$ cat src/rtl/otter_intc_pkg.sv
// otter_intc_pkg: shared FSM state type and register-map offsets for the Otter interrupt controller
package otter_intc_pkg;
   typedef enum logic [1:0] {IDLE, ASSERT, SERVICE} intc_state_t;
   localparam logic [3:0] OFF_PENDING = 4'h0;
   localparam logic [3:0] OFF_ENABLE  = 4'h4;
   localparam logic [3:0] OFF_CLAIM   = 4'h8;
   localparam logic [3:0] OFF_STATUS  = 4'hC;
   localparam int         ST_ERR_BIT  = 2;
endpackage

$ cat src/rtl/otter_intr_ctrl_if.sv
// otter_intr_ctrl_if: CPU IOBUS view of the interrupt controller
//   addr/wdata/wr : CPU address, write data, write strobe
//   rd_data/hit   : combinational read data and window-hit flag back to the CPU
interface otter_intr_ctrl_if;
   logic [31:0] addr;
   logic [31:0] wdata;
   logic        wr;
   logic [31:0] rd_data;
   logic        hit;
   modport master (output addr, wdata, wr, input rd_data, hit);
   modport slave (input addr, wdata, wr, output rd_data, hit);
endinterface

$ cat src/rtl/intc_prio_enc.sv
// intc_prio_enc: fixed-priority encoder, lowest set index wins
//   req   : request vector
//   valid : any request set
//   id    : index of the lowest set request (0 when none)
module intc_prio_enc #(
   parameter int N = 8
) (
   input  logic [N-1:0] req,
   output logic         valid,
   output logic [4:0]   id
);
   assign valid = |req;
   always_comb begin
      id = '0;
      for (int i = N - 1; i >= 0; i--) if (req[i]) id = 5'(i);
   end
endmodule

$ cat src/rtl/otter_intr_ctrl.sv
// otter_intr_ctrl: memory-mapped interrupt controller driving the Otter INTR pin
//   clk, rst : clock, asynchronous active-high reset
//   irq_src  : rising-edge sensitive interrupt sources, index 0 highest priority
//   intr     : interrupt request to the CPU, high only in the ASSERT state
//   bus      : IOBUS slave (PENDING, ENABLE, CLAIM, STATUS at BASE_ADDR+0x0..0xC)
module otter_intr_ctrl
   import otter_intc_pkg::*;
#(
   parameter int          NUM_SRC   = 8,
   parameter logic [31:0] BASE_ADDR = 32'h1100_0100
) (
   input  logic               clk,
   input  logic               rst,
   input  logic [NUM_SRC-1:0] irq_src,
   output logic               intr,
   otter_intr_ctrl_if.slave   bus
);
   intc_state_t        state, state_next;
   logic [NUM_SRC-1:0] pending, enable, irq_prev, rise, w1c, claim_clr;
   logic [7:0]         in_service_id;
   logic               err, valid;
   logic [4:0]         id;
   logic [3:0]         off;
   logic               wr_pend, wr_en, wr_claim, wr_stat, claim_do, eoi_ok, eoi_bad;
   logic               unused_bits;
   intc_prio_enc #(.N(NUM_SRC)) u_enc (.req(pending & enable), .valid(valid), .id(id));
   assign unused_bits = ^{bus.wdata, bus.addr[1:0]};
   assign off       = {bus.addr[3:2], 2'b00};
   assign bus.hit   = bus.addr[31:4] == BASE_ADDR[31:4];
   assign wr_pend   = bus.wr && bus.hit && off == OFF_PENDING;
   assign wr_en     = bus.wr && bus.hit && off == OFF_ENABLE;
   assign wr_claim  = bus.wr && bus.hit && off == OFF_CLAIM;
   assign wr_stat   = bus.wr && bus.hit && off == OFF_STATUS;
   assign rise      = irq_src & ~irq_prev;
   assign w1c       = wr_pend ? bus.wdata[NUM_SRC-1:0] : '0;
   // claim captures the winner seen in the write cycle, before any W1C lands
   assign claim_do  = wr_claim && state == ASSERT && valid;
   assign claim_clr = claim_do ? NUM_SRC'(1) << id : '0;
   assign eoi_ok    = wr_stat && state == SERVICE && bus.wdata[15:8] == in_service_id;
   assign eoi_bad   = wr_stat && state == SERVICE && bus.wdata[15:8] != in_service_id;
   assign intr      = state == ASSERT;
   assign bus.rd_data = !bus.hit ? 32'h0 :
                        off == OFF_PENDING ? 32'(pending) :
                        off == OFF_ENABLE  ? 32'(enable) :
                        off == OFF_CLAIM   ? {valid, 26'b0, id} :
                        {16'b0, in_service_id, 5'b0, err, state == SERVICE, state == ASSERT};
   always_comb begin
      state_next = state;
      case (state)
         IDLE:    state_next = valid ? ASSERT : IDLE;
         ASSERT:  state_next = claim_do ? SERVICE : valid ? ASSERT : IDLE;
         SERVICE: state_next = eoi_ok ? IDLE : SERVICE;
         default: state_next = IDLE;
      endcase
   end
   always_ff @(posedge clk or posedge rst) begin
      if (rst) begin
         state         <= IDLE;
         pending       <= '0;
         enable        <= '0;
         irq_prev      <= '1;
         in_service_id <= '0;
         err           <= 1'b0;
      end else begin
         state    <= state_next;
         irq_prev <= irq_src;
         // OR-ing the edge in last makes a same-cycle set beat any clear
         pending  <= (pending & ~w1c & ~claim_clr) | rise;
         if (wr_en) enable <= bus.wdata[NUM_SRC-1:0];
         if (claim_do) in_service_id <= 8'(id);
         err      <= (err & ~(wr_stat & bus.wdata[ST_ERR_BIT])) | eoi_bad;
      end
   end
endmodule

$ cat src/flat_wrapper.sv
// flat-port wrapper written by rule: the top's interface ports become plain ports
module otter_intr_ctrl_flat import otter_intc_pkg::*;
#(
   parameter int          NUM_SRC   = 8,
   parameter logic [31:0] BASE_ADDR = 32'h1100_0100
)
  (clk, rst, irq_src, intr, bus_addr, bus_wdata, bus_wr, bus_rd_data, bus_hit);
  otter_intr_ctrl_if bus_i ();
  input  logic clk;
  input  logic rst;
  input  logic [NUM_SRC-1:0] irq_src;
  output logic intr;
  input wire logic [$bits(bus_i.addr)-1:0] bus_addr;
  input wire logic [$bits(bus_i.wdata)-1:0] bus_wdata;
  input wire logic [$bits(bus_i.wr)-1:0] bus_wr;
  output wire logic [$bits(bus_i.rd_data)-1:0] bus_rd_data;
  output wire logic [$bits(bus_i.hit)-1:0] bus_hit;
  assign bus_i.addr = bus_addr;
  assign bus_i.wdata = bus_wdata;
  assign bus_i.wr = bus_wr;
  assign bus_rd_data = bus_i.rd_data;
  assign bus_hit = bus_i.hit;
  otter_intr_ctrl #(.NUM_SRC(NUM_SRC), .BASE_ADDR(BASE_ADDR)) u_core (.clk(clk), .rst(rst), .irq_src(irq_src), .intr(intr), .bus(bus_i));
endmodule
$ cat config.mk
export PLATFORM = ihp-sg13g2
export DESIGN_NAME = otter_intr_ctrl_flat
export DESIGN_NICKNAME = d
export VERILOG_FILES = /design/src/rtl/otter_intc_pkg.sv /design/src/rtl/otter_intr_ctrl_if.sv /design/src/rtl/intc_prio_enc.sv /design/src/rtl/otter_intr_ctrl.sv /design/src/flat_wrapper.sv
export SDC_FILE = /design/constraint.sdc
export NUM_CORES = 1
export LEC_CHECK = 0
export ABC_AREA = 1
export BUFFER_PORTS_ARGS = -buffer_cell sg13g2_buf_2
export CAP_MARGIN = 20
export CORE_UTILIZATION = 30
export CTS_CLUSTER_DIAMETER = 40
export DETAILED_ROUTE_END_ITERATION = 7
export HOLD_SLACK_MARGIN = 0.08
export PLACE_DENSITY_LB_ADDON = 0.25
export SETUP_SLACK_MARGIN = 0.5
export SKIP_LAST_GASP = 1
export SYNTH_ARGS = -nofsm -noshare
export SYNTH_HDL_FRONTEND = slang
export SYNTH_HIERARCHICAL = 1
export SYNTH_SLANG_ARGS = --single-unit
$ cat constraint.sdc
create_clock -name clk -period 1.7 [get_ports clk]
set_input_delay 0.51 -clock clk [delete_from_list [all_inputs] [get_ports clk]]
set_output_delay 0.51 -clock clk [all_outputs]
set_load 0.02 [all_outputs]
Yosys cells after proc, flatten, opt, wreduce, memory -nomap -nowiden
Index checks and enable logic that the tools add are counted.
{"block": "word_totals", "out_inout_bits": 34, "inputBits": 75, "elab_cells": 58, "regBits": 32}
{"block": "classes", "eq_ne": 8, "shifts": 1, "reduce_logical": 13, "bitwise_logic": 12, "mux": 18}
{"op": "$mux 32", "n": 4}
{"op": "$mux 5", "n": 7}
{"op": "$and 8x8->8", "n": 4}
{"op": "$eq 28x25->1 const B", "n": 1}
{"op": "$not 8->8", "n": 3}
{"op": "$mux 8", "n": 2}
{"op": "$logic_and 1x1->1", "n": 10}
{"op": "$eq 8x5->1", "n": 1}
{"op": "$ne 8x5->1", "n": 1}
{"op": "$or 8x8->8", "n": 1}
{"op": "$reduce_or 8->1", "n": 1}
{"op": "$shl 1x5->8 const A", "n": 1}
{"op": "$eq 2x2->1 const B", "n": 3}
{"op": "$pmux 2 s3", "n": 1}
{"op": "$eq 2x1->1 const B", "n": 2}
{"op": "$logic_not 4->1", "n": 1}
{"op": "$mux 2", "n": 2}
{"op": "$mux 3", "n": 1}
{"op": "$and 1x1->1", "n": 2}
{"op": "$logic_not 2->1", "n": 1}
{"op": "$mux 1", "n": 1}
{"op": "$not 1->1", "n": 1}
{"op": "$or 1x1->1", "n": 1}

Longest topological paths before layout
Gate-level depths: netlist (run 1).
{"block": "logic_depth", "ltp_word": 14, "depth_mapped": 14, "depth_no_buf": 14}

Hierarchy
Netlist (run 1), hierarchy kept.
{"module": "otter_intr_ctrl", "area_per_inst_um2": 3510.7, "cells_per_inst": 258, "instances": 1}
{"module": "intc_prio_enc", "area_per_inst_um2": 226.8, "cells_per_inst": 24, "instances": 1}

Worst setup path before layout (run 1)
Ideal clock, no wire load.
{"block": "synth_timing", "kind": "in2out", "from": "input port bus_addr[12]", "to": "output port bus_rd_data[10]", "n_path_buf": 1, "path_stages": 8, "arrival_time_ps": 1355, "t_required_ps": 1190, "path_slack_ps": -165, "path_cell_list": "nor2_1 -> nand2_1 -> nor2_1 -> nand2_2 -> nor2_2 -> inv_1 -> buf_1 -> nor3_1"}
{"block": "synth_via", "elab_chain_cells": 2}
{"item": "start: declaration", "line_no": "flat_wrapper.sv:13", "source": "input wire logic [$bits(bus_i.addr)-1:0] bus_addr;"}
{"item": "$eq 28x25->1", "line_no": "otter_intr_ctrl.sv:29", "source": "assign bus.hit = bus.addr[31:4] == BASE_ADDR[31:4];"}
{"item": "named net bus_hit", "line_no": "flat_wrapper.sv:17", "source": "output wire logic [$bits(bus_i.hit)-1:0] bus_hit;"}
{"item": "$mux 32", "line_no": "otter_intr_ctrl.sv:42", "source": "assign bus.rd_data = !bus.hit ? 32'h0 :"}
{"item": "end: declaration", "line_no": "flat_wrapper.sv:16", "source": "output wire logic [$bits(bus_i.rd_data)-1:0] bus_rd_data;"}
The timed path passes the listed nets, and every way through them passes these cells.

Worst setup path in the final report (run 1)
{"block": "layout_timing", "from": "input port bus_addr[17]", "to": "register u_core.enable[1]"}
{"block": "layout_via", "elab_chain_cells": 3}
{"item": "$eq 28x25->1", "line_no": "otter_intr_ctrl.sv:29"}
{"item": "$logic_and 1x1->1 (2 in series)", "line_no": "otter_intr_ctrl.sv:31", "source": "assign wr_en = bus.wr && bus.hit && off == OFF_ENABLE;"}
{"item": "end signal: assignment", "line_no": "otter_intr_ctrl.sv:69", "source": "if (wr_en) enable <= bus.wdata[NUM_SRC-1:0];"}
{"item": "end: declaration", "line_no": "otter_intr_ctrl.sv:19", "source": "logic [NUM_SRC-1:0] pending, enable, irq_prev, rise, w1c, claim_clr;"}
No other way between the ends.
A chain may end at the register's enable or synchronous reset.

==> results.py, run 1 <==
metrics = {
    "run": {
        "drv_cap": 0,
    },
    "logic_synthesis": {
        "syn_inst": 282,
        "ys_types": 28,
        "ys_warn_count": 5,
        "ys_seq_area_frac": 0.419,
        "synth_area_mm2": 0.00374,
        "ys_seq_elements": 32,
        "avgSynthCellArea_um2": 13.3,
    },
    "clock_network": {
        "clk_pin_slew_ps": 40,
        "htree_num_levels": 3,
        "clock-sinks": 32,
        "cts-root-buf": "buf_4",
        "clock_latency_ps": 220,
        "cts_tree": "built",
        "ctsLongestPathBuffers": 2,
        "numCtsBuffers": 9,
    },
    "grt": {
        "antenna_found_initial": 0,
        "overflow": 0,
        "grt_usage": 0.0640,
        "grt_pass1_wl_mm": 15.0,
        "grt_max_degree": 9,
        "grt_pass1_vias": 2195,
    },
    "sta": {
        "drv_slew": 0,
        "tightest_slew_ps": 247,
        "setup_viol": 37,
        "worst_slack_ps": -144,
        "fin_skew_ps": 2.77,
        "max_slew_margin": 0.902,
        "rsz0062_at_grt": "true",
        "timing.final.crit_period_ps": 1840,
        "fmax_ghz": 0.542,
        "drv_fanout": 0,
        "final_hold_viol_count": 0,
        "period_share": 1.08,
    },
    "floorplanning": {
        "die-width_um": 147,
        "tap_cells": 0,
        "io_pins": 109,
        "dieArea_mm2": 0.0215,
        "rows": 29,
        "core_mm2": 0.0122,
        "initial_utilization": 0.306,
        "die_h_um": 147,
    },
    "placed_design": {
        "place_hpwl_mm": 7.71,
        "port_buffers": 72,
        "place.gp.congestion": 0.487,
        "dp_cells": 384,
        "place_ws_ps": -128,
    },
    "layout": {
        "antenna_cells": 0,
        "final_common_cell": "buf_2",
        "utilization": 0.460,
        "multi_input_area_mm2": 0.00187,
        "layout_common_cells": "buf_2 (74), buf_1 (55), nand2_1 (43)",
        "finalNonFillerCells": 433,
        "n_fill_cell": 762,
        "syn2layout_area_growth_pct": 50.3,
        "nets": 510,
        "seq_area_mm2": 0.00158,
        "drive_gt1_frac": 0.413,
    },
    "power": {
        "vdd_ir_drop_max_v": 0.00414,
        "p_total_mw": 1.50,
        "total_leakage_power_nw": 448,
        "p_per_area_mw_per_mm2": 266,
    },
    "route": {
        "dr.first_iter.drc_count": 133,
        "wl_per_cell_um": 22.8,
        "vias": 2141,
        "postRouteAntennaNets": 0,
        "viasPerCell": 4.94,
        "dr.pass1.iters": 4,
        "drc_errors": 0,
        "drt_wl_total_mm": 9.89,
    },
    "min_path": {
        "holdPathStages": 2,
        "min_path_type": "flip-flop to flip-flop",
    },
    "critical_path": {
        "r2r_slack_ps": -70,
        "path_class": "primary input to flip-flop",
        "path_max_fanout": 8,
        "arrival_ps": 1950,
        "reg2regPathDepth": 21,
        "cp.required_ps": 1810,
        "end_kind": "flip-flop",
        "cp-start-kind": "primary input",
    },
    "run_status": {
        "status": "finished, violations left",
        "violations": "setup timing",
    },
}
power by group:
group	switching, mW	internal (mW)
Combinational	0.0747	0.0655
Sequential	0.00144	0.993
Clock	0.168	0.193
Total	0.245	1.25
sequential cells by signal, indices dropped and copies added (netlist names):
register              flops
u_core/enable             8
u_core/err                1
u_core/in_service_id      5
u_core/irq_prev           8
u_core/pending            8
u_core/state              2
metrics by stage:
| stage | hold slack (ps) | area [µm²] | setup TNS (ps) |
|---|---|---|---|
| after global routing | 289 | 5620 | -6770 |
| after floorplan | 256 | 3980 | -252 |
| after CTS | 273 | 5390 | -1250 |
| final | 274 | 5620 | -3800 |
| after detailed placement | 263 | 4750 | -1170 |
| after global placement | 263 | 4750 | -1030 |
layout make-up:
class	instances	share of cell area
timing repair buffer	147	0.286
sequential	32	0.282
multi-input combinational	181	0.333
inverter	44	0.0504
clock buffer	9	0.0233
tie	20	0.0258
synth_stat cells, drive strengths merged:
| library cell | n | area [µm²] |
|---|---|---|
| nor2b | 19 | 176 |
| buf | 23 | 174 |
| nand2b | 4 | 41.7 |
| and3 | 5 | 63.5 |
| nand4 | 9 | 98.0 |
| nor4 | 2 | 43.5 |
| o21ai | 13 | 118 |
| a221oi | 3 | 43.5 |
| nand2 | 61 | 472 |
| xnor2 | 2 | 29.0 |
| a22oi | 5 | 54.2 |
| a21oi | 3 | 32.7 |
| inv | 44 | 243 |
| dfrbpq | 32 | 1570 |
| nand3 | 4 | 36.3 |
| nor3 | 12 | 123 |
| tielo | 2 | 14.5 |
| nor2 | 30 | 247 |
| xor2 | 1 | 14.5 |
| mux2 | 8 | 145 |
routing by layer:
metal | part of all wire | global-route usage | wire length [µm] | vias to the layer above
Metal1 | - | - | - | 1193
Metal2 | 0.58 | 0.168 | 5730 | 908
Metal5 | 0 | 0 | 0 | -
Metal4 | 0.028 | 0.000644 | 279 | 0
Metal3 | 0.39 | 0.0964 | 3890 | 40
path summary, 6_finish.rpt:
kind,startpoint,to
worst max-delay path,bus_addr[17],u_core/enable[1]
worst min-delay path,u_core/irq_prev[2],u_core/pending[2]
worst max register to register,u_core/pending[0],u_core/pending[5]
worst min register to register,u_core/irq_prev[2],u_core/pending[2]
max in group asynchronous,rst,u_core/pending[7]
min in group asynchronous,rst,u_core/enable[2]
worst max-delay path, stage by stage:
cell	delay (ps)
buf_16	60
nor2_2	60
nand2_2	60
nor2_2	60
nand2_2	70
buf_1	70
buf_1	60
buf_1	60
buf_2	70
buf_1	70
buf_1	70
buf_1	70
buf_1	70
buf_2	70
nor3_2	110
buf_8	110
nand2_2	70
buf_8	110
mux2_1	130
kinds of logic after synthesis:
group / count (synthesis) / synth area share
AO/OA/AOI/OAI: 24 / 0.0665
XOR/XNOR: 3 / 0.0117
buffers and inverters: 67 / 0.112
flip-flops: 32 / 0.419
multiplexers: 8 / 0.0388
other: 2 / 0.00388
AND/OR/NAND/NOR: 146 / 0.348
timing repair:
| item | CTS | global route |
|---|---|---|
| gates resized for setup | 41 | 23 |
| pin swaps | 29 | 10 |
| setup endpoints to repair | 40 | 40 |
| hold buffers | 0 | 0 |
| setup buffers | 35 | 5 |
Power figures use the tool's default switching activity.
==> run 2, diff against run 1 <==
- CELL_PAD_IN_SITES_DETAIL_PLACEMENT: default -> 0
- CELL_PAD_IN_SITES_GLOBAL_PLACEMENT: default -> 2
- CORE_UTILIZATION: 30 -> 28
==> run 2 against run 1 <==
  * The flow still finishes with violations (setup timing)
  * Cell count rose by 1.8%
  * Register-to-register slack barely moved
  * Largest cell class unchanged
  * Setup slack better by 61 ps
  * Maximum frequency up 3.4%
  * Critical endpoint is now bus_rd_data[8]
  * Die area is 5.4% higher
==> results.py, run 2 (synthesis gave the netlist of run 1 again) <==
metrics = {
    "grt": {
        "grt_usage": 0.0555,
        "grt_pass1_vias": 2189,
        "grt_pass1_wl_mm": 13.8,
        "antenna_found_initial": 0,
        "overflow": 0,
        "grt_max_degree": 9,
    },
    "layout": {
        "final_common_cell": "buf_1",
        "largestRegisters": "u_core/enable x8, u_core/irq_prev x8, u_core/pending x8",
        "utilization": 0.437,
        "antenna_cells": 0,
        "drive_gt1_frac": 0.413,
        "finalNonFillerCells": 441,
        "n_fill_cell": 845,
        "multi_input_area_mm2": 0.00189,
        "seq_area_mm2": 0.00158,
        "syn2layout_area_growth_pct": 52.7,
        "layout_common_cells": "buf_1 (66), buf_2 (65), nand2_1 (37)",
        "nets": 518,
    },
    "power": {
        "p_comb_frac": 0.098,
        "p_per_area_mw_per_mm2": 265,
        "clkPwrFrac": 0.244,
        "p_int_mw": 1.26,
        "vdd_ir_drop_max_v": 0.00321,
        "total_leakage_power_nw": 492,
        "pwr-share-seq": 0.658,
        "switching_share": 0.166,
        "p_switching_mw": 0.252,
    },
    "sta": {
        "drv_fanout": 0,
        "fin_skew_ps": 5.44,
        "holdWs_ps": 270,
        "timing.final.crit_period_ps": 1780,
        "max_slew_margin": 0.907,
        "tightest_slew_ps": 234,
        "drv_slew": 0,
        "period_share": 1.05,
        "setup_viol": 18,
        "worst_slack_ps": -82.7,
        "rsz0062_at_grt": "true",
        "fmax_ghz": 0.561,
        "final_hold_viol_count": 0,
    },
    "placed_design": {
        "place_hpwl_mm": 7.63,
        "port_buffers": 72,
        "dp_cells": 388,
        "place.gp.congestion": 0.470,
    },
    "critical_path": {
        "regToRegStartpoint": "u_core/pending[7]",
        "cp.required_ps": 1190,
        "cp-start-kind": "primary input",
        "end_kind": "primary output",
        "path_max_fanout": 7,
        "arrival_ps": 1270,
        "path_class": "primary input to primary output",
        "crit_start": "bus_addr[14]",
    },
    "floorplanning": {
        "die_h_um": 151,
        "rows": 30,
        "io_pins": 109,
        "die-width_um": 151,
        "initial_utilization": 0.286,
        "dieArea_mm2": 0.0227,
        "core_mm2": 0.0131,
        "tap_cells": 0,
    },
    "run_status": {
        "status": "finished, violations left",
        "violations": "setup timing",
    },
    "clock_network": {
        "numCtsBuffers": 9,
        "clock_latency_ps": 220,
        "htree_num_levels": 3,
        "ctsLongestPathBuffers": 2,
        "cts_hold_buf": 0,
        "clk_pin_slew_ps": 40,
        "cts_tree": "built",
        "clock-sinks": 32,
        "cts-root-buf": "buf_4",
    },
    "route": {
        "wl_metal2_mm": 5.22,
        "dr.max_layer_used": "Metal4",
        "vias": 2122,
        "dr.pass1.iters": 4,
        "metal3_wirelength_mm": 4.13,
        "viasPerCell": 4.81,
        "wl_per_cell_um": 21.8,
        "postRouteAntennaNets": 0,
        "dr.first_iter.drc_count": 55,
        "drt_wl_total_mm": 9.60,
        "route.metal4.wl_um": 245,
        "drc_errors": 0,
    },
    "min_path": {
        "min_path_type": "flip-flop to flip-flop",
        "min_from": "u_core/irq_prev[7]",
    },
    "run": {
        "drv_cap": 0,
    },
}
## run 2: cell types whose count changed in the layout (fill, tap and decap cells not counted), sizes merged
| cell | before | now |
|---|---|---|
| buf | 156 | 164 |
## run 2: final cells by class
class | instances | share of cell area
Clock buffer | 9 | 0.0229
Sequential cell | 32 | 0.277
Tie cell | 20 | 0.0254
Inverter | 44 | 0.0499
Multi-Input combinational cell | 181 | 0.331
Timing Repair Buffer | 155 | 0.293
## run 2: power groups by stage
stage	clock (mW)	combinational, mW	sequential (mW)
after global placement	0	0.127	1.00
after detailed placement	0	0.128	1.00
after global routing	0.408	0.161	0.994
after CTS	0.383	0.136	0.993
final	0.369	0.147	0.995
after floorplan	0	0.0667	1.00
## run 2: metrics by stage
stage	power [mW]	setup WS (ps)	setup TNS (ps)	cell area (µm²)
floorplan	1.07	-79.4	-252	3980
global placement	1.13	-115	-1170	4800
detailed placement	1.13	-124	-1380	4800
CTS	1.51	-75.5	-687	5280
global route	1.56	-236	-2900	5710
finish	1.51	-82.7	-960	5710
## run 2: critical path: stages
cell and delay (ps):
buf_16 60, nor2_2 60, nand2_2 60, nor2_2 60, nand2_2 60, nor2_2 120, inv_4 70, buf_4 90
nor3_2 70, buf_2 110
## run 2: layer usage
| layer | track usage | vias up |
|---|---|---|
| Metal4 | 0 | 0 |
| Metal1 | - | 1201 |
| Metal2 | 0.136 | 883 |
| Metal5 | 0 | - |
| Metal3 | 0.0912 | 38 |
## run 2: what timing repair did
| action | 4_1_cts | 5_1_grt |
|---|---|---|
| gates resized for setup | 42 | 28 |
| pin swaps | 23 | 13 |
| endpoints found under the setup margin | 40 | 40 |
| setup buffers | 15 | 29 |
## run 2: path summary, 6_finish.rpt
check                                     endpoint  slack, ps  depth (start not counted)
hold / removal                   u_core/pending[7]        270                          2
setup / recovery                    bus_rd_data[8]        -80                         10
min in group asynchronous  u_core/in_service_id[0]        540                          2
hold reg to reg                  u_core/pending[7]        270                          2
max in group asynchronous  u_core/in_service_id[4]        850                          3
setup reg to reg                 u_core/pending[7]        -60                         22
